Note: the PDK is modified. The flow below ran on ASAP7 with modified .lib files, in which the cells' delays, pin capacitances and power were randomly rescaled. The results are therefore not those of the original ASAP7. The other PDK files (.lef, .gds, wire RC) are unchanged.

--- config.mk ---
export PLATFORM = asap7
export DESIGN_NAME = user_id_sender
export DESIGN_NICKNAME = d
export VERILOG_FILES = /design/src/rtl/user_id_pkg.sv /design/src/rtl/cycle_down_counter.sv /design/src/rtl/user_id_sender.sv
export SDC_FILE = /design/constraint.sdc
export NUM_CORES = 1
export LEC_CHECK = 0
export ABC_AREA = 0
export BC_NLDM_LIB_FILES = /design/modified/asap7sc7p5t_AO_RVT_FF_nldm_211120.lib /design/modified/asap7sc7p5t_INVBUF_RVT_FF_nldm_220122.lib /design/modified/asap7sc7p5t_OA_RVT_FF_nldm_211120.lib /design/modified/asap7sc7p5t_SIMPLE_RVT_FF_nldm_211120.lib /design/modified/asap7sc7p5t_SEQ_RVT_FF_nldm_220123.lib
export BUFFER_PORTS_ARGS = -buffer_cell BUFx4_ASAP7_75t_R
export CORE_AREA = 1 1 7.1 7.3
export CORNER = BC
export DETAILED_ROUTE_END_ITERATION = 6
export DIE_AREA = 0 0 8.1 8.3
export GPL_TIMING_DRIVEN = 1
export PLACE_DENSITY = 0.79
export SYNTH_ARGS = -nofsm -noshare
export SYNTH_HDL_FRONTEND = slang
export SYNTH_HIERARCHICAL = 1
export SYNTH_MINIMUM_KEEP_SIZE = 0
export SYNTH_SLANG_ARGS = --single-unit
--- constraint.sdc ---
# times in ps, capacitances in fF
create_clock -name clk -period 220 [get_ports clk]
set_input_delay 22 -clock clk [delete_from_list [all_inputs] [get_ports clk]]
set_output_delay 22 -clock clk [all_outputs]
set_load 10 [all_outputs]
--- src/rtl/user_id_pkg.sv ---
// Shared types and constants for the user-ID nibble-load interface.
package user_id_pkg;

    localparam int NIBBLE_W      = 4;
    localparam int ID_W          = 16;
    localparam int DEF_SETUP_CYC = 2;
    localparam int DEF_GAP_CYC   = 2;

    typedef enum logic [1:0] {
        IDLE  = 2'd0,
        SETUP = 2'd1,
        LOAD  = 2'd2,
        GAP   = 2'd3
    } sender_state_t;

    function automatic int max_int(input int a, input int b);
        return (a > b) ? a : b;
    endfunction

endpackage

--- src/rtl/cycle_down_counter.sv ---
// Loadable down-counter with a zero flag; used to time the SETUP and GAP phases.
module cycle_down_counter #(
    parameter int W = 2
) (
    input  logic         clk,
    input  logic         rst,
    input  logic         load,
    input  logic [W-1:0] load_val,
    input  logic         dec,
    output logic         zero
);

    logic [W-1:0] count;

    // Reload has priority over decrement; decrement saturates at zero so it never wraps.
    always_ff @(posedge clk) begin
        if (!rst) begin
            count <= '0;
        end else if (load) begin
            count <= load_val;
        end else if (dec && (count != '0)) begin
            count <= count - W'(1);
        end
    end

    assign zero = (count == '0);

endmodule

--- src/rtl/user_id_sender.sv ---
// Replays a captured user ID as framed nibbles (MSB first) toward the user_id entry block.
//
//   state | meaning
//   ------+-------------------------------------------------------------
//   IDLE  | ready for start; id_nibble holds its last value
//   SETUP | nibble presented, held SETUP_CYC cycles before its strobe
//   LOAD  | load_out high for this single cycle
//   GAP   | nibble held GAP_CYC cycles after the strobe
module user_id_sender
    import user_id_pkg::*;
#(
    parameter int SETUP_CYC = DEF_SETUP_CYC,
    parameter int GAP_CYC   = DEF_GAP_CYC,
    parameter int NIBBLES   = 4,
    localparam int ID_BITS  = NIBBLE_W * NIBBLES,
    localparam int IDX_W    = (NIBBLES > 1) ? $clog2(NIBBLES) : 1
) (
    input  logic                clk,
    input  logic                rst,
    input  logic                start,
    input  logic [ID_BITS-1:0]  id_in,
    output logic                ready,
    output logic [NIBBLE_W-1:0] id_nibble,
    output logic                load_out,
    output logic [IDX_W-1:0]    nib_idx,
    output logic                done
);

    localparam int CNT_W = $clog2(max_int(SETUP_CYC, GAP_CYC) + 1);

    sender_state_t      state;
    logic [ID_BITS-1:0] sreg;
    logic               cnt_load;
    logic [CNT_W-1:0]   cnt_val;
    logic               cnt_dec;
    logic               cnt_zero;
    logic               last_nib;

    assign last_nib = (nib_idx == IDX_W'(NIBBLES - 1));

    // The counter is preloaded with (duration - 1) on each state entry, so the
    // state is left on the cycle where the counter reads zero.
    always_comb begin
        cnt_load = 1'b0;
        cnt_val  = '0;
        cnt_dec  = 1'b0;
        case (state)
            IDLE: begin
                if (start) begin
                    cnt_load = 1'b1;
                    cnt_val  = CNT_W'(SETUP_CYC - 1);
                end
            end
            SETUP: begin
                if (cnt_zero) begin
                    cnt_load = 1'b1;
                    cnt_val  = '0;
                end else begin
                    cnt_dec = 1'b1;
                end
            end
            LOAD: begin
                cnt_load = 1'b1;
                cnt_val  = CNT_W'(GAP_CYC - 1);
            end
            GAP: begin
                if (cnt_zero) begin
                    cnt_load = 1'b1;
                    cnt_val  = last_nib ? '0 : CNT_W'(SETUP_CYC - 1);
                end else begin
                    cnt_dec = 1'b1;
                end
            end
            default: ;
        endcase
    end

    cycle_down_counter #(
        .W (CNT_W)
    ) u_cnt (
        .clk      (clk),
        .rst      (rst),
        .load     (cnt_load),
        .load_val (cnt_val),
        .dec      (cnt_dec),
        .zero     (cnt_zero)
    );

    // Sequencer with registered outputs; reset abandons any sequence in flight.
    always_ff @(posedge clk) begin
        if (!rst) begin
            state     <= IDLE;
            sreg      <= '0;
            id_nibble <= '0;
            nib_idx   <= '0;
            load_out  <= 1'b0;
            done      <= 1'b0;
            ready     <= 1'b1;
        end else begin
            load_out <= 1'b0;
            done     <= 1'b0;
            case (state)
                IDLE: begin
                    if (start) begin
                        sreg      <= id_in;
                        id_nibble <= id_in[ID_BITS-1 -: NIBBLE_W];
                        nib_idx   <= '0;
                        ready     <= 1'b0;
                        state     <= SETUP;
                    end
                end
                SETUP: begin
                    if (cnt_zero) begin
                        load_out <= 1'b1;
                        state    <= LOAD;
                    end
                end
                LOAD: begin
                    state <= GAP;
                end
                GAP: begin
                    if (cnt_zero) begin
                        if (last_nib) begin
                            done  <= 1'b1;
                            ready <= 1'b1;
                            state <= IDLE;
                        end else begin
                            sreg      <= sreg << NIBBLE_W;
                            id_nibble <= sreg[ID_BITS-1-NIBBLE_W -: NIBBLE_W];
                            nib_idx   <= nib_idx + IDX_W'(1);
                            state     <= SETUP;
                        end
                    end
                end
                default: state <= IDLE;
            endcase
        end
    end

endmodule

--- asap7_excerpts/config.mk ---
# Excerpt of asap7/config.mk
# A value set with ?= is a default, which the design's own settings replace.
export DONT_USE_CELLS          = *x1p*_ASAP7* *xp*_ASAP7*
export DONT_USE_CELLS          += SDF* ICG*
export PLACE_DENSITY ?= 0.60
export MIN_ROUTING_LAYER       ?= M2
export MIN_CLK_ROUTING_LAYER   ?= M4
export MAX_ROUTING_LAYER       ?= M7
--- asap7_excerpts/tech.lef ---
# Excerpt of asap7/lef/asap7_tech_1x_201209.lef
LAYER M1
  TYPE ROUTING ;
  DIRECTION VERTICAL ;
  PITCH 0.036 ;
  WIDTH 0.018 ;
END M1
LAYER M2
  TYPE ROUTING ;
  DIRECTION HORIZONTAL ;
  WIDTH 0.018 ;
  PITCH 0.045 0.036 ;
END M2
LAYER M3
  TYPE ROUTING ;
  DIRECTION VERTICAL ;
  PITCH 0.036 ;
  WIDTH 0.018 ;
END M3
LAYER M4
  TYPE ROUTING ;
  DIRECTION HORIZONTAL ;
  PITCH 0.048 ;
  WIDTH 0.024 ;
END M4
LAYER M5
  TYPE ROUTING ;
  DIRECTION VERTICAL ;
  PITCH 0.048 ;
  WIDTH 0.024 ;
END M5
LAYER M6
  TYPE ROUTING ;
  DIRECTION HORIZONTAL ;
  PITCH 0.064 ;
  WIDTH 0.032 ;
END M6
LAYER M7
  TYPE ROUTING ;
  DIRECTION VERTICAL ;
  PITCH 0.064 ;
  WIDTH 0.032 ;
  TYPE ROUTING ;
  DIRECTION VERTICAL ;
END M7
# Excerpt of asap7/lef/asap7sc7p5t_28_R_1x_220121a.lef
SITE asap7sc7p5t
  CLASS CORE ;
  SIZE 0.054 BY 0.270 ;
END asap7sc7p5t
--- asap7_excerpts/setRC.tcl ---
# Excerpt of asap7/setRC.tcl
# Resistance in kohm and capacitance in fF, per um of wire. Final timing uses extracted values instead.
set_layer_rc -layer M2 -resistance 4.62311E-02 -capacitance 1.84542E-01
set_layer_rc -layer M3 -resistance 3.63251E-02 -capacitance 1.53955E-01
set_layer_rc -layer M4 -resistance 2.03083E-02 -capacitance 1.89434E-01
set_layer_rc -layer M5 -resistance 1.93005E-02 -capacitance 1.71593E-01
set_layer_rc -layer M6 -resistance 1.18619E-02 -capacitance 1.76146E-01
set_layer_rc -layer M7 -resistance 1.25311E-02 -capacitance 1.47030E-01
set_wire_rc -signal -resistance 3.23151E-02 -capacitance 1.73323E-01
set_wire_rc -clock -resistance 5.13971E-02 -capacitance 1.44549E-01
--- asap7_excerpts/modified/cells.lib ---
/* modified .lib: these are not the original PDK's values */
/* An excerpt, not the whole library; the values are the modified ones that the flow read. It holds,
   for a selection of cell families, the type with the most total area after synthesis (run 1). It
   also covers part of the worst setup path after synthesis (run 1). Delay tables are given for some
   arcs of that path, cut to the rows and columns near its slews and loads. Of an arc's conditions,
   only those that set its delay on the path are kept. Further tables are examples, with their first
   few index points only. All files have the units and conditions of the first. Everything else is
   left out. */
/* /design/modified/asap7sc7p5t_AO_RVT_FF_nldm_211120.lib (modified) */
library (asap7sc7p5t_AO_RVT_FF_nldm_211120) {
  delay_model : table_lookup;
  capacitive_load_unit (1,ff);
  leakage_power_unit : "1pW";
  time_unit : "1ps";
  voltage_unit : "1V";
  nom_voltage : 0.77;
  lu_table_template (delay_template_7x7_x1) {
    variable_1 : input_net_transition;
    variable_2 : total_output_net_capacitance;
  }
  power_lut_template (power_template_7x7_x1) {
    variable_1 : input_transition_time;
    variable_2 : total_output_net_capacitance;
  }
  cell (AO21x1_ASAP7_75t_R) {
    area : 0.08748;
    leakage_power () {
      value : 51.6695;
    }
    pin (Y) {
      direction : output;
      function : "(A1 * A2) + (B)";
      max_capacitance : 46.08;
      timing () {
        related_pin : "B";
        timing_sense : positive_unate;
        timing_type : combinational;
        when : "(!A1 * A2)";
        cell_rise (delay_template_7x7_x1) {
          index_1 ("10, 20, 40");
          index_2 ("0.72, 1.44");
          values ( \
            "12.8967, 15.1929", \
            "15.2091, 17.5528", \
            "18.3064, 20.6604" \
          );
        }
      }
      internal_power () {
        related_pin : "B";
        when : "(!A1 * !A2)";
        rise_power (power_template_7x7_x1) {
          index_1 ("5, 10, 20");
          index_2 ("0.72, 1.44, 2.88");
          values ( \
            "0.205529, 0.215198, 0.223583", \
            "0.19566, 0.203617, 0.212296", \
            "0.189882, 0.197094, 0.20626" \
          );
        }
      }
    }
    pin (A1) {
      direction : input;
      capacitance : 0.533207;
      rise_capacitance : 0.533207;
      fall_capacitance : 0.525973;
    }
    pin (A2) {
      direction : input;
      capacitance : 0.545389;
      rise_capacitance : 0.545389;
      fall_capacitance : 0.545241;
    }
    pin (B) {
      direction : input;
      capacitance : 0.545638;
      rise_capacitance : 0.539063;
      fall_capacitance : 0.545638;
    }
  }
  cell (AOI211x1_ASAP7_75t_R) {
    area : 0.17496;
    pin (Y) {
      direction : output;
      function : "(!A1 * !B * !C) + (!A2 * !B * !C)";
      max_capacitance : 46.08;
      timing () {
        related_pin : "B";
        timing_sense : negative_unate;
        timing_type : combinational;
        when : "(!A1 * A2 * !C)";
        cell_rise (delay_template_7x7_x1) {
          index_1 ("20, 40");
          index_2 ("0.72, 1.44");
          values ( \
            "13.4704, 16.9154", \
            "16.3879, 20.4798" \
          );
        }
      }
    }
    pin (A1) {
      direction : input;
      capacitance : 0.787562;
      rise_capacitance : 0.780106;
      fall_capacitance : 0.787562;
    }
    pin (A2) {
      direction : input;
      capacitance : 0.85742;
      rise_capacitance : 0.843821;
      fall_capacitance : 0.85742;
    }
    pin (B) {
      direction : input;
      capacitance : 0.838563;
      rise_capacitance : 0.824535;
      fall_capacitance : 0.838563;
    }
    pin (C) {
      direction : input;
      capacitance : 0.911325;
      rise_capacitance : 0.911325;
      fall_capacitance : 0.909906;
    }
  }
}
/* /design/modified/asap7sc7p5t_INVBUF_RVT_FF_nldm_220122.lib (modified) */
library (asap7sc7p5t_INVBUF_RVT_FF_nldm_211120) {
  lu_table_template (delay_template_7x7_x1) {
    variable_1 : input_net_transition;
    variable_2 : total_output_net_capacitance;
  }
  cell (BUFx2_ASAP7_75t_R) {
    area : 0.0729;
    leakage_power () {
      value : 109.593;
    }
    pin (Y) {
      direction : output;
      function : "A";
      max_capacitance : 92.16;
      timing () {
        related_pin : "A";
        timing_sense : positive_unate;
        timing_type : combinational;
        cell_fall (delay_template_7x7_x1) {
          index_1 ("5, 10, 20");
          index_2 ("1.44, 2.88, 5.76");
          values ( \
            "12.5914, 14.6692, 18.2557", \
            "14.131, 16.2104, 19.7694", \
            "17.0691, 19.1566, 22.7182" \
          );
        }
      }
    }
    pin (A) {
      direction : input;
      capacitance : 0.513567;
      rise_capacitance : 0.513567;
      fall_capacitance : 0.513268;
    }
  }
  cell (INVx1_ASAP7_75t_R) {
    area : 0.04374;
    leakage_power () {
      value : 19.8959;
    }
    pin (Y) {
      direction : output;
      function : "!A";
      max_capacitance : 46.08;
      timing () {
        related_pin : "A";
        timing_sense : negative_unate;
        timing_type : combinational;
        cell_rise (delay_template_7x7_x1) {
          index_1 ("5, 10, 20");
          index_2 ("0.72, 1.44");
          values ( \
            "4.99362, 6.89237", \
            "6.41468, 8.50924", \
            "8.42575, 11.208" \
          );
        }
      }
    }
    pin (A) {
      direction : input;
      capacitance : 0.724739;
      rise_capacitance : 0.724699;
      fall_capacitance : 0.724739;
    }
  }
}
/* /design/modified/asap7sc7p5t_OA_RVT_FF_nldm_211120.lib (modified) */
library (asap7sc7p5t_OA_RVT_FF_nldm_211120) {
  lu_table_template (delay_template_7x7_x1) {
    variable_1 : input_net_transition;
    variable_2 : total_output_net_capacitance;
  }
  power_lut_template (power_template_7x7_x1) {
    variable_1 : input_transition_time;
    variable_2 : total_output_net_capacitance;
  }
  cell (OA211x2_ASAP7_75t_R) {
    area : 0.11664;
    leakage_power () {
      value : 90.0934;
    }
    pin (Y) {
      direction : output;
      function : "(A1 * B * C) + (A2 * B * C)";
      max_capacitance : 92.16;
      timing () {
        related_pin : "A1";
        timing_sense : positive_unate;
        timing_type : combinational;
        cell_rise (delay_template_7x7_x1) {
          index_1 ("5, 10, 20");
          index_2 ("1.44, 2.88, 5.76");
          values ( \
            "13.5513, 15.5704, 18.9053", \
            "14.5451, 16.4972, 19.8482", \
            "16.4585, 18.458, 21.7963" \
          );
        }
      }
      internal_power () {
        related_pin : "C";
        when : "(!A1 * A2 * B)";
        rise_power (power_template_7x7_x1) {
          index_1 ("5, 10");
          index_2 ("1.44, 2.88");
          values ( \
            "0.227359, 0.233302", \
            "0.22525, 0.230993" \
          );
        }
      }
    }
    pin (A1) {
      direction : input;
      capacitance : 0.427521;
      rise_capacitance : 0.423945;
      fall_capacitance : 0.427521;
    }
    pin (A2) {
      direction : input;
      capacitance : 0.450631;
      rise_capacitance : 0.450353;
      fall_capacitance : 0.450631;
    }
    pin (B) {
      direction : input;
      capacitance : 0.345243;
      rise_capacitance : 0.345243;
      fall_capacitance : 0.33993;
    }
    pin (C) {
      direction : input;
      capacitance : 0.353336;
      rise_capacitance : 0.353336;
      fall_capacitance : 0.346922;
    }
  }
}
/* /design/modified/asap7sc7p5t_SIMPLE_RVT_FF_nldm_211120.lib (modified) */
library (asap7sc7p5t_SIMPLE_RVT_FF_nldm_250407) {
  lu_table_template (delay_template_7x7) {
    variable_1 : input_net_transition;
    variable_2 : total_output_net_capacitance;
  }
  cell (AND2x2_ASAP7_75t_R) {
    area : 0.08748;
    cell_leakage_power : 62.1449;
    leakage_power () {
      value : 62.1449;
    }
    pin (Y) {
      direction : output;
      function : "(A * B)";
      max_capacitance : 92.16;
      timing () {
        related_pin : "B";
        timing_sense : positive_unate;
        timing_type : combinational;
        cell_fall (delay_template_7x7) {
          index_1 ("10, 20, 40, 80");
          index_2 ("1.44, 2.88");
          values ( \
            "12.4572, 14.2519", \
            "15.0157, 16.7982", \
            "18.8637, 20.7589", \
            "24.304, 26.3463" \
          );
        }
      }
    }
    pin (A) {
      direction : input;
      capacitance : 0.616424;
      rise_capacitance : 0.616424;
      fall_capacitance : 0.604117;
    }
    pin (B) {
      direction : input;
      capacitance : 0.628942;
      rise_capacitance : 0.627992;
      fall_capacitance : 0.628942;
    }
  }
  cell (AND2x4_ASAP7_75t_R) {
    area : 0.1458;
    pin (Y) {
      direction : output;
      function : "(A * B)";
      max_capacitance : 184.32;
      timing () {
        related_pin : "B";
        timing_sense : positive_unate;
        timing_type : combinational;
        cell_rise (delay_template_7x7) {
          index_1 ("10, 20");
          index_2 ("2.88, 5.76, 11.52");
          values ( \
            "12.405, 14.3987, 17.8512", \
            "14.4676, 16.473, 19.9244" \
          );
        }
      }
    }
    pin (A) {
      direction : input;
      capacitance : 1.22984;
      rise_capacitance : 1.22984;
      fall_capacitance : 1.20519;
    }
    pin (B) {
      direction : input;
      capacitance : 1.18516;
      rise_capacitance : 1.18305;
      fall_capacitance : 1.18516;
    }
  }
  cell (NAND2x1_ASAP7_75t_R) {
    area : 0.08748;
    cell_leakage_power : 70.1019;
    leakage_power () {
      value : 70.1019;
    }
    pin (Y) {
      direction : output;
      function : "(!A) + (!B)";
      max_capacitance : 46.08;
      timing () {
        related_pin : "A";
        timing_sense : negative_unate;
        timing_type : combinational;
        cell_rise (delay_template_7x7) {
          index_1 ("5, 10");
          index_2 ("0.72, 1.44");
          values ( \
            "6.04885, 7.61062", \
            "7.3273, 8.8984" \
          );
        }
      }
    }
    pin (A) {
      direction : input;
      capacitance : 0.906343;
      rise_capacitance : 0.906343;
      fall_capacitance : 0.87806;
    }
    pin (B) {
      direction : input;
      capacitance : 0.907662;
      rise_capacitance : 0.90631;
      fall_capacitance : 0.907662;
    }
  }
  cell (NOR2x1_ASAP7_75t_R) {
    area : 0.08748;
    cell_leakage_power : 31.6523;
    leakage_power () {
      value : 31.6523;
    }
    pin (Y) {
      direction : output;
      function : "(!A * !B)";
      max_capacitance : 46.08;
      timing () {
        related_pin : "B";
        timing_sense : negative_unate;
        timing_type : combinational;
        cell_rise (delay_template_7x7) {
          index_1 ("10, 20");
          index_2 ("2.88, 5.76, 11.52");
          values ( \
            "15.6299, 24.4285, 41.8495", \
            "19.3147, 28.1569, 45.6124" \
          );
        }
      }
    }
    pin (A) {
      direction : input;
      capacitance : 1.25286;
      rise_capacitance : 1.21066;
      fall_capacitance : 1.25286;
    }
    pin (B) {
      direction : input;
      capacitance : 1.26982;
      rise_capacitance : 1.26982;
      fall_capacitance : 1.26756;
    }
  }
  cell (OR2x2_ASAP7_75t_R) {
    area : 0.08748;
    cell_leakage_power : 75.8273;
    leakage_power () {
      value : 75.8273;
    }
    pin (Y) {
      direction : output;
      function : "(A) + (B)";
      max_capacitance : 92.16;
      timing () {
        related_pin : "A";
        timing_sense : positive_unate;
        timing_type : combinational;
        cell_rise (delay_template_7x7) {
          index_1 ("5, 10, 20");
          index_2 ("1.44, 2.88, 5.76");
          values ( \
            "13.998, 16.3062, 20.3753", \
            "15.5275, 17.8297, 21.9063", \
            "18.4102, 20.7123, 24.7781" \
          );
        }
      }
    }
    pin (A) {
      direction : input;
      capacitance : 0.442072;
      rise_capacitance : 0.432363;
      fall_capacitance : 0.442072;
    }
    pin (B) {
      direction : input;
      capacitance : 0.440472;
      rise_capacitance : 0.440472;
      fall_capacitance : 0.440033;
    }
  }
  cell (TIELOx1_ASAP7_75t_R) {
    area : 0.04374;
    cell_leakage_power : 1.78769;
    leakage_power () {
      value : 1.78769;
    }
    pin (L) {
      direction : output;
      function : "0";
    }
  }
}
/* /design/modified/asap7sc7p5t_SEQ_RVT_FF_nldm_220123.lib (modified) */
library (asap7sc7p5t_SEQ_RVT_FF_nldm_220123) {
  lu_table_template (delay_template_7x7) {
    variable_1 : input_net_transition;
    variable_2 : total_output_net_capacitance;
  }
  power_lut_template (passive_power_template_7x1) {
    variable_1 : input_transition_time;
  }
  cell (DFFHQNx1_ASAP7_75t_R) {
    area : 0.2916;
    leakage_power () {
      value : 171.796;
    }
    pin (QN) {
      direction : output;
      function : "IQN";
      max_capacitance : 46.08;
      timing () {
        related_pin : "CLK";
        timing_sense : non_unate;
        timing_type : rising_edge;
        cell_fall (delay_template_7x7) {
          index_1 ("5, 10, 20");
          index_2 ("2.88, 5.76");
          values ( \
            "42.3968, 51.434", \
            "43.9569, 52.9931", \
            "46.721, 55.7601" \
          );
        }
      }
    }
    pin (CLK) {
      direction : input;
      capacitance : 0.485469;
      rise_capacitance : 0.481228;
      fall_capacitance : 0.485469;
      internal_power () {
        when : "(!D * !QN)";
        fall_power (passive_power_template_7x1) {
          index_1 ("5, 10, 20");
          values ( \
            "0.737237, 0.731286, 0.72599" \
          );
        }
      }
    }
    pin (D) {
      direction : input;
      capacitance : 0.577855;
      rise_capacitance : 0.577855;
      fall_capacitance : 0.575908;
    }
    ff (IQN,IQNN) {
      clocked_on : "CLK";
      next_state : "!D";
    }
  }
}
The following results are with the modified .lib, not the original.
Word level (Yosys, flattened, before mapping) --
Index checks and enable logic that the tools add are counted.
Word-level totals: logic and storage cells 63, register bits after elaboration 25
Cells by class: multiplexer cells 32, add/sub/neg operators 2, equality and inequality tests 9, reductions and logical operators 12
Operator list (count):
- 12-bit 2-to-1 mux | 3
- 12-bit case mux with 2 select lines | 1
- 2-bit 2-to-1 mux | 8
- 2-bit case mux with 4 select lines | 2
- 4-bit 2-to-1 mux | 3
- 1-bit 2-to-1 mux | 11
- 2-bit inequality test (second input constant) | 5
- 4-bit case mux with 2 select lines | 1
- 4-bit AND reduction | 2
- 2-bit == test (second input constant) | 3
- 3-bit AND reduction | 2
- 2-bit nonzero test | 3
- 2-bit zero test | 2
- 2-bit case mux with 2 select lines | 1
- 1-bit case mux with 3 select lines | 1
- 2-bit by 1-bit adder with 2-bit output (second input constant) | 1
- 2-bit by 1-bit == test with 1-bit output (second input constant) | 1
- 1-bit case mux with 2 select lines | 1
- 2-bit AND reduction | 1
- 2-bit OR reduction | 1
- 2-bit by 1-bit subtractor with 2-bit output (second input constant) | 1
- 1-bit logical AND | 1

Longest topological paths before layout --
Gate-level depths: netlist (run 1).
depth after elaboration 6, mapped depth 8, gate-level depth less buffers 6

Modules after synthesis --
Netlist (run 1), hierarchy kept.
Modules (own cells, without submodules):
- user_id_sender | times used 1, area each 18.108 µm², seq. area each 6.707 µm², cells an instance 153
- cycle_down_counter | times used 1, area each 1.575 µm², seq. area each 0.583 µm², cells an instance 12

Least setup slack after synthesis (run 1) --
OpenSTA, ideal clock, no wires.
path kind flip-flop to flip-flop, start point register u_cnt.count[0], end point register u_cnt.count[1], period minus slack after synthesis 167.6 ps, data required time 204.9 ps, path buffers 1, arrival time 152.5 ps, cell stages (with the launch flop) 8, library setup time 15.1 ps, slack 52.4 ps, cell sequence DFFHQNx1 -> AND2x2 -> BUFx2 -> NOR2x1 -> NOR2x1 -> AOI211x1 -> AO21x1 -> AND2x4
On the way: cells in the longest elaborated chain, start to end 5, elaborated cells on any way between the ends 11, classes of those cells add/sub: 1; mux: 6; reduce/logical: 4
RTL lines:
- start, declared | line cycle_down_counter.sv:13 | logic [W-1:0] count;
- start signal, assigned | line cycle_down_counter.sv:20 | count <= load_val;
- start signal, assigned | line cycle_down_counter.sv:22 | count <= count - W'(1);
- 2-bit zero test | line cycle_down_counter.sv:26 | assign zero = (count == '0);
- named net cnt_zero | line user_id_sender.sv:36 | logic cnt_zero;
- 1-bit 2-to-1 mux | line user_id_sender.sv:55, user_id_sender.sv:67
- 1-bit 2-to-1 mux
- named net cnt_dec | line user_id_sender.sv:35 | logic cnt_dec;
- 1-bit logical AND | line cycle_down_counter.sv:21 | end else if (dec && (count != '0)) begin
- 2-bit nonzero test (no line)
The timed path passes the listed nets, and every way through them passes these cells. The select of a mux whose other input is x is not followed. A chain may end at the register's enable or synchronous reset.

Worst setup path in the final report (run 1) --
start point register state[1], end point register id_nibble[3]
On the way: cells in the longest elaborated chain, start to end 3, elaborated cells on any way between the ends 8, classes of those cells eq/ne: 4; mux: 1; reduce/logical: 3
RTL lines:
- start, declared | line user_id_sender.sv:31 | sender_state_t state;
- start signal, assigned | line user_id_sender.sv:92 | state <= IDLE;
- start signal, assigned | line user_id_sender.sv:109 | state <= SETUP;
- start signal, assigned | line user_id_sender.sv:115 | state <= LOAD;
- 2-bit == test or 2-bit zero test (tied branches) | line user_id_sender.sv:102 | case (state)
- 2-bit inequality test (no line) or 2-bit nonzero test (tied branches)
- 4-bit AND reduction (no line)
- end signal, assigned | line user_id_sender.sv:106 | id_nibble <= id_in[ID_BITS-1 -: NIBBLE_W];
- end signal, assigned | line user_id_sender.sv:129 | id_nibble <= sreg[ID_BITS-1-NIBBLE_W -: NIBBLE_W];
- end, declared | line user_id_sender.sv:23 | output logic [NIBBLE_W-1:0] id_nibble,
Several ways; a longest one is shown, not always the timed one.

Cells and area after synthesis (run 1), for the excerpt's cell types --
Cells by type:
- DFFHQNx1 | count 25, total area 7.290 µm²
- AO21x1 | count 21, total area 1.837 µm²
- OA211x2 | count 14, total area 1.633 µm²
- NAND2x1 | count 12, total area 1.050 µm²
- NOR2x1 | count 12, total area 1.050 µm²
- BUFx2 | count 14, total area 1.021 µm²
- INVx1 | count 21, total area 0.919 µm²
- AND2x2 | count 10, total area 0.875 µm²
- AOI211x1 | count 1, total area 0.175 µm²
- OR2x2 | count 2, total area 0.175 µm²
- AND2x4 | count 1, total area 0.146 µm²
- TIELOx1 | count 1, total area 0.044 µm²
- types not in the excerpt (11) | count 31, total area 3.470 µm²
- all cells | count 165, total area 19.683 µm²

Worst setup path after synthesis (run 1), arc by arc --
OpenSTA, ideal clock, no wires.
Start of the path: path kind flip-flop to flip-flop, launch clock arrival 0.0 ps
Arcs:
- DFFHQNx1 | pins CLK->QN, edges rise->fall, input slew 0.0 ps, output load 3.04 fF, arc delay 41.3 ps
- AND2x2 | pins B->Y, edges fall->fall, input slew 26.0 ps, output load 0.51 fF, arc delay 15.0 ps
- BUFx2 | pins A->Y, edges fall->fall, input slew 4.4 ps, output load 4.73 fF, arc delay 16.8 ps
- NOR2x1 | pins B->Y, edges fall->rise, input slew 13.9 ps, output load 3.61 fF, arc delay 19.3 ps
- NOR2x1 | pins A->Y, edges rise->fall, input slew 29.6 ps, output load 2.09 fF, arc delay 19.9 ps
- AOI211x1 | pins B->Y, edges fall->rise, input slew 22.8 ps, output load 0.54 fF, arc delay 13.0 ps
- AO21x1 | pins B->Y, edges rise->rise, input slew 17.1 ps, output load 1.18 fF, arc delay 16.0 ps
- AND2x4 | pins B->Y, edges rise->rise, input slew 11.6 ps, output load 0.58 fF, arc delay 11.1 ps
At the end point: arrival time 152.5 ps, data required time 204.9 ps, slack 52.4 ps

The following results are with the modified .lib, not the original.
==> impl_metrics.ini, run 1 <==
[critical_path]
cpMaxStageDelayCell = DFFHQNx1
slowest_delay_ps = 65
r2r_end = id_nibble[3]
crit_path_cell_trace = OR2x2 > BUFx3 > NOR2x1 > AO21x1 > OA211x2
crit_fanout = 25
required_ps = 255
ff2ff_setup_slack_ps = 50
crit_path_end_kind = flop
crit_type = flop to flop
worst-path-buf-inv = 1
arrival_ps = 204
crit_family = flip-flops
r2r_start = state[1]
worstSetupStartpointType = flop
reg2reg_depth = 5

[floorplan]
row_count = 23
io_pins = 28
die-area_sq_um = 67.23
initial_utilization_pct = 52.41
dieWidth_microns = 8.100
coreArea_sq_um = 37.56
die_y_microns = 8.300

[placement]
portBuffers = 27
dp.final_hpwl_microns = 215.7
dp_cells = 214
gp_congestion = 0.4841
placed_area_sq_um = 21.59
dp_slack_ps = 49.12

[synth]
syn_inst = 165
ys_top_cells_by_area = DFFHQNx1, AO21x1, OA211x2
ys_async_sr_fraction_pct = 0
syn_avg_cell_area_sq_um = 0.1193
synth_top_area_cell = DFFHQNx1
syn-cell-area_sq_um = 19.68
synth.distinct_cells = 23
syn_nets = 184
yosys-top-cells-count = DFFHQNx1, AO21x1, INVx1
netlist.area_leader.share_pct = 37.04
ys.warnings.count = 33
ys.flop_type = DFFHQNx1
synth.most_common_cell = DFFHQNx1
synth-seq-cells = 25
yosysSeqAreaShare_pct = 37.04

[power]
power.density_nw_per_um2 = 26020
ir_drop_uv = 6868
p_leak_uw = 0.01285

[final_layout]
final_cells = 218
layout-drive-gt1-share_pct = 36.05
n_antenna_cell = 0
syn_to_final_growth_pct = 13.04
fin_nets = 192
stdcell_area_sq_um = 22.25

[worst_hold_path]
min_path_type = primary input to flop
worst_hold_path.endpoint = nib_idx[1]
min_delay_path_depth = 3
hold_start = start

[drt]
wl_microns = 294
dr.pass1.iters = 2
drc = 0
drt_iter0_drc = 6
vias = 1271
drt.antenna.violating_nets = 0
avgRoutedWirePerCell_microns = 1.349
via_per_inst = 5.830

[sta]
rsz0062_at_grt = false
fin_skew_ps = 3.836
whs_ps = 6.002
slew_headroom_pct = 81.08
period_share_pct = 77.11
maxSlewViolCount = 0
max_freq_ghz = 5.894
setup_tns_ps = 0
setup_ws_ps = 50.35
worst_slew_pin_slew_ps = 60.56
hold_viol_final = 0
setup_violations = 0
post-route-min-period_ps = 169.7

[global_routing]
grt_pass1_vias = 1198
grt_pass1_wl_microns = 493
track_usage_pct = 5.658
overflow = 0
grt_max_degree = 31

[flow_run]
max-cap-violations = 0

[clocking]
path_clk_slew_ps = 30
cts_hold_buf = 0
clockBufferDepth = 2
numCtsBuffers = 3
clk_latency_ps = 35
cts_tree = done
cts_setup_buffers = 0
ctsHtreeMaxLevel = 1
cts_resized = 0
clock-sinks = 25
clockRootBuffer = BUFx2

[run_status]
outcome = completed
[metrics by stage]
step           power [uW]  utilization, %
2_1_floorplan       417.7               -
3_3_place_gp        411.7           57.49
3_5_place_dp        414.5           57.49
4_1_cts             581.3           59.24
5_1_grt             593.4           59.24
6_report            578.9           59.24
[state kept, by name (all words and copies together) (netlist names)]
| register | cells |
|---|---|
| sreg | 12 |
| id_nibble | 4 |
| u_cnt/count | 2 |
| done | 1 |
| load_out | 1 |
| state | 2 |
| ready | 1 |
| nib_idx | 2 |
[how the worst max path moves through the flow]
stage	from	end	slack [ps]	depth (start not counted)
6_report	state[1]	id_nibble[3]	50	5
3_5_place_dp	state[0]	sreg[2]	49	5
5_1_grt	state[0]	sreg[10]	43	5
3_3_place_gp	state[0]	sreg[8]	53	5
4_1_cts	state[0]	sreg[2]	52	5
2_1_floorplan	u_cnt/count[0]	u_cnt/count[1]	52	7
[worst min-delay path, stage by stage]
cell     delay [ps]
BUFx4            15
NAND3x1           7
AND3x1           10
[layout make-up]
type                            count  area [sq um]
Sequential cell                    25         7.290
Fill cell                         197         15.31
Tie cell                            1       0.04374
Multi-Input combinational cell     93         9.156
Tap cell                           46         1.341
Clock buffer                        4        0.6561
Timing Repair Buffer               28         2.843
Inverter                           21        0.9185
[metal layers]
layer	GRT usage [%]	wire length (microns)
M2	12.16	117
M3	10.98	136
M6	0	0
M5	2.891	18
M4	1.768	22
M7	0	0
[power breakdown]
part | switching, uW | leakage (uW) | internal [uW]
registers | 21.8 | 0.00459 | 209
clock network | 52.3 | 0.000740 | 119
logic | 78.9 | 0.00752 | 98.6
[cells by family after synthesis]
logic type | count (synthesis) | synth area share [%]
buf+inv | 46 | 16.22
compound gates | 43 | 23.48
other cells | 1 | 0.2222
flops | 25 | 37.04
simple gates | 50 | 23.04
[cell usage in the layout (no fill, tap or decap)]
cell,instances
BUFx4,27
DFFHQNx1,25
INVx1,21
AO21x1,21
OA211x2,14
NOR2x1,12
NAND2x1,12
AND3x1,10
AND2x2,10
BUFx2,3
OR2x2,2
OAI21x1,2
OA21x2,2
NAND3x1,1
OA31x2,1
AOI221x1,1
AO32x1,1
OR4x1,1
AND4x1,1
BUFx24,1
BUFx3,1
AOI211x1,1
TIELOx1,1
AND2x4,1
(Power assumes the default switching activity.)
==> inputs of run 2 (changes only) <==
Settings changed: ABC_AREA 0 to 1, CORE_AREA 1 1 7.1 7.3 to 1 1 7.9 8.1, DIE_AREA 0 0 8.1 8.3 to 0 0 8.9 9.1, PLACE_DENSITY 0.79 to 0.77.
Clock period 220 ps to 160 ps, I/O delays scaled along.
The following results are with the modified .lib, not the original.
==> run 2 against run 1 <==
Net effect:
- first-iteration DRC count grew to 3.0 times the previous value
- area after synthesis grew 28%
- combinational power grew 110%
- clock power is 30% lower
- synthesized cell count increased by 37%
- total power up 39%
==> impl_metrics.ini, run 2 <==
[synth]
ys.warnings.count = 33
yosys-top-cells-count = OAI21x1, INVx1, NAND2x1
synth-seq-cells = 25
ys.flop_type = DFFHQNx1
ys_top_cells_by_area = DFFHQNx1, OAI21x1, NAND2x1
yosysSeqAreaShare_pct = 28.95
ys_async_sr_fraction_pct = 0
syn_avg_cell_area_sq_um = 0.1114
syn_inst = 226
synth_top_area_cell = DFFHQNx1
synth.most_common_cell = OAI21x1
netlist.area_leader.share_pct = 28.95
syn_nets = 245
synth.distinct_cells = 24
syn-cell-area_sq_um = 25.18

[global_routing]
track_usage_pct = 5.999
m4_usage_pct = 1.799
grtUsagem2_pct = 12.14
grt_pass1_wl_microns = 627
busiest_layer = M3
overflow = 0
grt_pass1_vias = 1663
grt_max_degree = 25
m3_usage_pct = 12.86

[critical_path]
arrival_ps = 134
reg2reg_depth = 8
required_ps = 144
crit_type = flop to primary output
crit_fanout = 4
crit_path_end_kind = primary output
worstSetupStartpointType = flop

[final_layout]
largest_register = sreg
layout_common_cells = OAI21x1, INVx1, NAND2x1
final_common_cell = OAI21x1
largest_reg_flops = 12
n_antenna_cell = 0
stdcell_area_sq_um = 29.04
syn_to_final_growth_pct = 15.34
reg.largest.list = sreg: 12 flops, id_nibble: 4 flops
layout-drive-gt1-share_pct = 25.20
fin_nets = 274

[sta]
hold_viol_final = 0
rsz0062_at_grt = false
slew_headroom_pct = 83.15
max_freq_ghz = 6.653
post-route-min-period_ps = 150.3
fin_skew_ps = 3.304
period_share_pct = 93.94
worst_slew_pin_slew_ps = 53.92
setup_tns_ps = 0
setup_violations = 0
maxSlewViolCount = 0

[clocking]
clock-sinks = 25
clockBufferDepth = 2
numCtsBuffers = 3
cts_setup_buffers = 0
clockRootBuffer = BUFx2
path_clk_slew_ps = 29
cts_tree = done
cts_hold_buf = 0
clk_latency_ps = 34
cts_resized = 0
ctsHtreeMaxLevel = 1

[run_status]
outcome = completed

[floorplan]
die-area_sq_um = 80.99
die_y_microns = 9.100
io_pins = 28
initial_utilization_pct = 52.30
dieWidth_microns = 8.900
coreArea_sq_um = 48.14
row_count = 26

[placement]
dp.final_hpwl_microns = 276.4
placed_area_sq_um = 28.75
gp_congestion = 0.4930
portBuffers = 27

[power]
sw_frac_of_total_pct = 37.88
switchingPower_uw = 304.7
pwr-share-clk_pct = 14.8
p_leak_uw = 0.01735
power.density_nw_per_um2 = 27700
p_seq_share_pct = 38.4
ir_drop_uv = 5267
p_int_uw = 499.7
share_comb_of_total_power_pct = 46.9

[drt]
dr.pass1.iters = 3
avgRoutedWirePerCell_microns = 1.150
drt.antenna.violating_nets = 0
wl_microns = 352
drc = 0
drt_iter0_drc = 18
via_per_inst = 5.255
vias = 1608

[flow_run]
max-cap-violations = 0

[worst_hold_path]
min_path_type = primary input to flop
min_delay_path_depth = 5
==> run 2: critical path, cell delays in order, from the launching register on <==
cell and delay [ps]:
DFFHQNx1 51, BUFx3 21, INVx1 6, BUFx4 23
==> run 2: through the flow <==
stage	total power, uW	std cells	utilization [%]	setup WS [ps]	hold slack [ps]
finish	804.4	306	60.33	9.698	1.777
global route	831.9	306	60.33	4.355	0.7121
CTS	810.0	306	60.33	8.519	1.397
detailed placement	697.7	302	59.72	9.926	41.48
global placement	695.3	302	59.72	11.16	41.39
floorplan	663.4	226	-	10.46	13.57
==> run 2: power by group through the flow <==
stage	Combinational, uW	Sequential, uW	Clock (uW)
floorplan	345	318	0
global placement	377	318	0
detailed placement	379	319	0
CTS	380	309	121
global route	395	311	126
finish	377	308	119
==> run 2: per-layer routing <==
metal  vias to the layer above  wire, microns
M1                         717              -
M2                         818            136
M3                          55            174
M4                          18             26
M5                           0             15
M6                           0              0
M7                           -              0
==> run 2: kinds of logic after synthesis <==
group	after synthesis	share of synthesized area, %
buffers and inverters	82	19.98
DFF	25	28.95
AOI/OAI and AO/OA	60	27.50
and+or+nand+nor	58	23.39
other	1	0.1737
==> run 2: layout make-up <==
type                    instances  area, sq um
well taps                      52        1.516
flip-flops and latches         25        7.290
clock buffers                   4       0.2916
inverters                      72        3.485
fillers                       274        19.10
tie cells                       1      0.04374
repair buffers                 34        3.601
multi-input cells             118        12.82
==> run 2: path summary, 6_finish.rpt <==
kind,start,endpoint,slack (ps)
min,id_in[0],sreg[0],2
max reg2reg,state[0],id_nibble[1],10
min reg2reg,id_nibble[3],id_nibble[3],47
max,nib_idx[0],nib_idx[0],10
==> inputs of run 3 (changes only) <==
--- a/config.mk
+++ b/config.mk
@@ -9,10 +9,9 @@
 export BC_NLDM_LIB_FILES = /design/modified/asap7sc7p5t_AO_RVT_FF_nldm_211120.lib /design/modified/asap7sc7p5t_INVBUF_RVT_FF_nldm_220122.lib /design/modified/asap7sc7p5t_OA_RVT_FF_nldm_211120.lib /design/modified/asap7sc7p5t_SIMPLE_RVT_FF_nldm_211120.lib /design/modified/asap7sc7p5t_SEQ_RVT_FF_nldm_220123.lib
 export BUFFER_PORTS_ARGS = -buffer_cell BUFx4_ASAP7_75t_R
-export CORE_AREA = 1 1 7.9 8.1
+export CORE_AREA = 1 1 9.5 9.7
 export CORNER = BC
 export DETAILED_ROUTE_END_ITERATION = 6
-export DIE_AREA = 0 0 8.9 9.1
+export DIE_AREA = 0 0 10.5 10.7
 export GPL_TIMING_DRIVEN = 1
-export PLACE_DENSITY = 0.77
 export SYNTH_ARGS = -nofsm -noshare
 export SYNTH_HDL_FRONTEND = slang
==> constraint.sdc (replaced) <==
# times in ps, capacitances in fF
create_clock -name clk -period 160 [get_ports clk]
set_input_delay 8 -clock clk [delete_from_list [all_inputs] [get_ports clk]]
set_output_delay 8 -clock clk [all_outputs]
set_load 10 [all_outputs]
The following results are with the modified .lib, not the original.
==> run 3 against run 2 <==
Net effect:
- register-to-register slack about the same
- combinational power is essentially flat
- final cell count is 6.2% higher
- first-iteration DRC count is 44% higher
- critical path type is now flop to flop
- largest cell class unchanged
==> impl_metrics.ini, run 3 (synthesis results as in run 2) <==
[run_status]
outcome = completed

[final_layout]
largest_reg_flops = 12
final_common_cell = OAI21x1
syn_to_final_growth_pct = 18.99
reg.largest.list = sreg: 12 flops, id_nibble: 4 flops
n_antenna_cell = 0
layout-drive-gt1-share_pct = 28.14
layout_common_cells = OAI21x1, INVx1, NAND2x1
fin_nets = 283
largest_register = sreg

[placement]
dp.final_hpwl_microns = 294.3
portBuffers = 27
dp_slack_ps = 6.669
gp_congestion = 0.4984

[floorplan]
row_count = 31
coreArea_sq_um = 70.51
die_y_microns = 10.70
dieWidth_microns = 10.50
die-area_sq_um = 112.4
initial_utilization_pct = 35.71
io_pins = 28

[sta]
period_share_pct = 94.30
max_freq_ghz = 6.627
setup_tns_ps = 0
worst_slew_pin_slew_ps = 76.19
maxSlewViolCount = 0
setup_violations = 0
hold_viol_final = 0
slew_headroom_pct = 76.19
whs_ps = 0.1372
rsz0062_at_grt = false
fin_skew_ps = 2.979
post-route-min-period_ps = 150.9
setup_ws_ps = 9.113

[critical_path]
crit_path_end_kind = flop
r2r_end = id_nibble[1]
required_ps = 188
worstSetupStartpointType = flop
r2r_start = state[0]
crit_fanout = 16
reg2reg_depth = 6
crit_type = flop to flop
arrival_ps = 179
ff2ff_setup_slack_ps = 9

[clocking]
clockRootBuffer = BUFx2
cts_setup_buffers = 0
ctsHtreeMaxLevel = 1
cts_tree = done
clockBufferDepth = 2
path_clk_slew_ps = 30
clock-sinks = 25
numCtsBuffers = 3
clk_latency_ps = 35

[drt]
m4WireLength_microns = 22
wl_m2_microns = 169
drt.antenna.violating_nets = 0
via_per_inst = 5.083
drc = 0
drt_iter0_drc = 26
vias = 1652
avgRoutedWirePerCell_microns = 1.169
wl_microns = 380
routed-wl-m3_microns = 175
dr.pass1.iters = 2

[global_routing]
overflow = 0
grt_max_degree = 25
grt_pass1_vias = 1669
grt_pass1_wl_microns = 692
track_usage_pct = 4.714

[worst_hold_path]
min_path_type = primary input to flop
min_delay_path_depth = 7
hold_start = id_in[11]
worst_hold_path.endpoint = sreg[11]

[flow_run]
max-cap-violations = 0

[power]
ir_drop_uv = 5673
p_leak_uw = 0.01812
power.density_nw_per_um2 = 26770
run 3: metrics by stage:
step / cell area (sq um) / util, % / instances / total power, uW
finish: 29.96 / 42.49 / 325 / 802.1
global route: 29.96 / 42.49 / 325 / 833.6
CTS: 29.95 / 42.47 / 325 / 808.5
detailed placement: 29.16 / 41.36 / 314 / 695.0
global placement: 29.16 / 41.36 / 314 / 694.4
floorplan: 25.18 / - / 226 / 663.4
run 3: repair_timing:
action	CTS	global route
resized for setup	0	1
hold buffers	7	0
endpoints found under the hold margin	9	0
endpoints found under the setup margin	0	2
run 3: layout make-up:
type                            instances  area, sq um
Clock buffer                            3       0.2187
Sequential cell                        25        7.305
Clock inverter                          1      0.05832
Tie cell                                1      0.04374
Tap cell                               62        1.808
Fill cell                             420        40.55
Timing Repair Buffer                   43        4.228
Inverter                               72        3.485
Multi-Input combinational cell        118        12.82
run 3: metal layers:
metal | track usage, % | up-vias | part of all wire (%)
M3 | 8.986 | 49 | 46
M7 | 0 | - | 0
M5 | 1.262 | 0 | 3.4
M1 | - | 735 | -
M6 | 0 | 0 | 0
M4 | 1.587 | 15 | 5.8
M2 | 11.07 | 853 | 44
run 3: report_power, final:
group	switching [uW]	internal (uW)	leakage (uW)
combinational	217	161	0.0133
clock	73.1	41.5	0.000184
sequential	21.3	288	0.00465
total	311	491	0.0181
run 3: worst max-delay path by stage:
stage	depth (start not counted)	slack [ps]	end	start
final	6	9	id_nibble[1]	state[0]
after global routing	7	3	sreg[4]	state[0]
after CTS	6	8	sreg[4]	state[0]
after detailed placement	6	7	sreg[4]	state[0]
after global placement	6	7	id_nibble[1]	state[0]
after floorplan	9	10	id_nibble[0]	u_cnt/count[0]
run 3: critical path, cell delays in order, from the launching register on:
cell	delay, ps
DFFHQNx2	59
BUFx3	21
OAI21x1	34
OAI21x1	10
OAI21x1	5
NAND2x1	6
INVx2	5
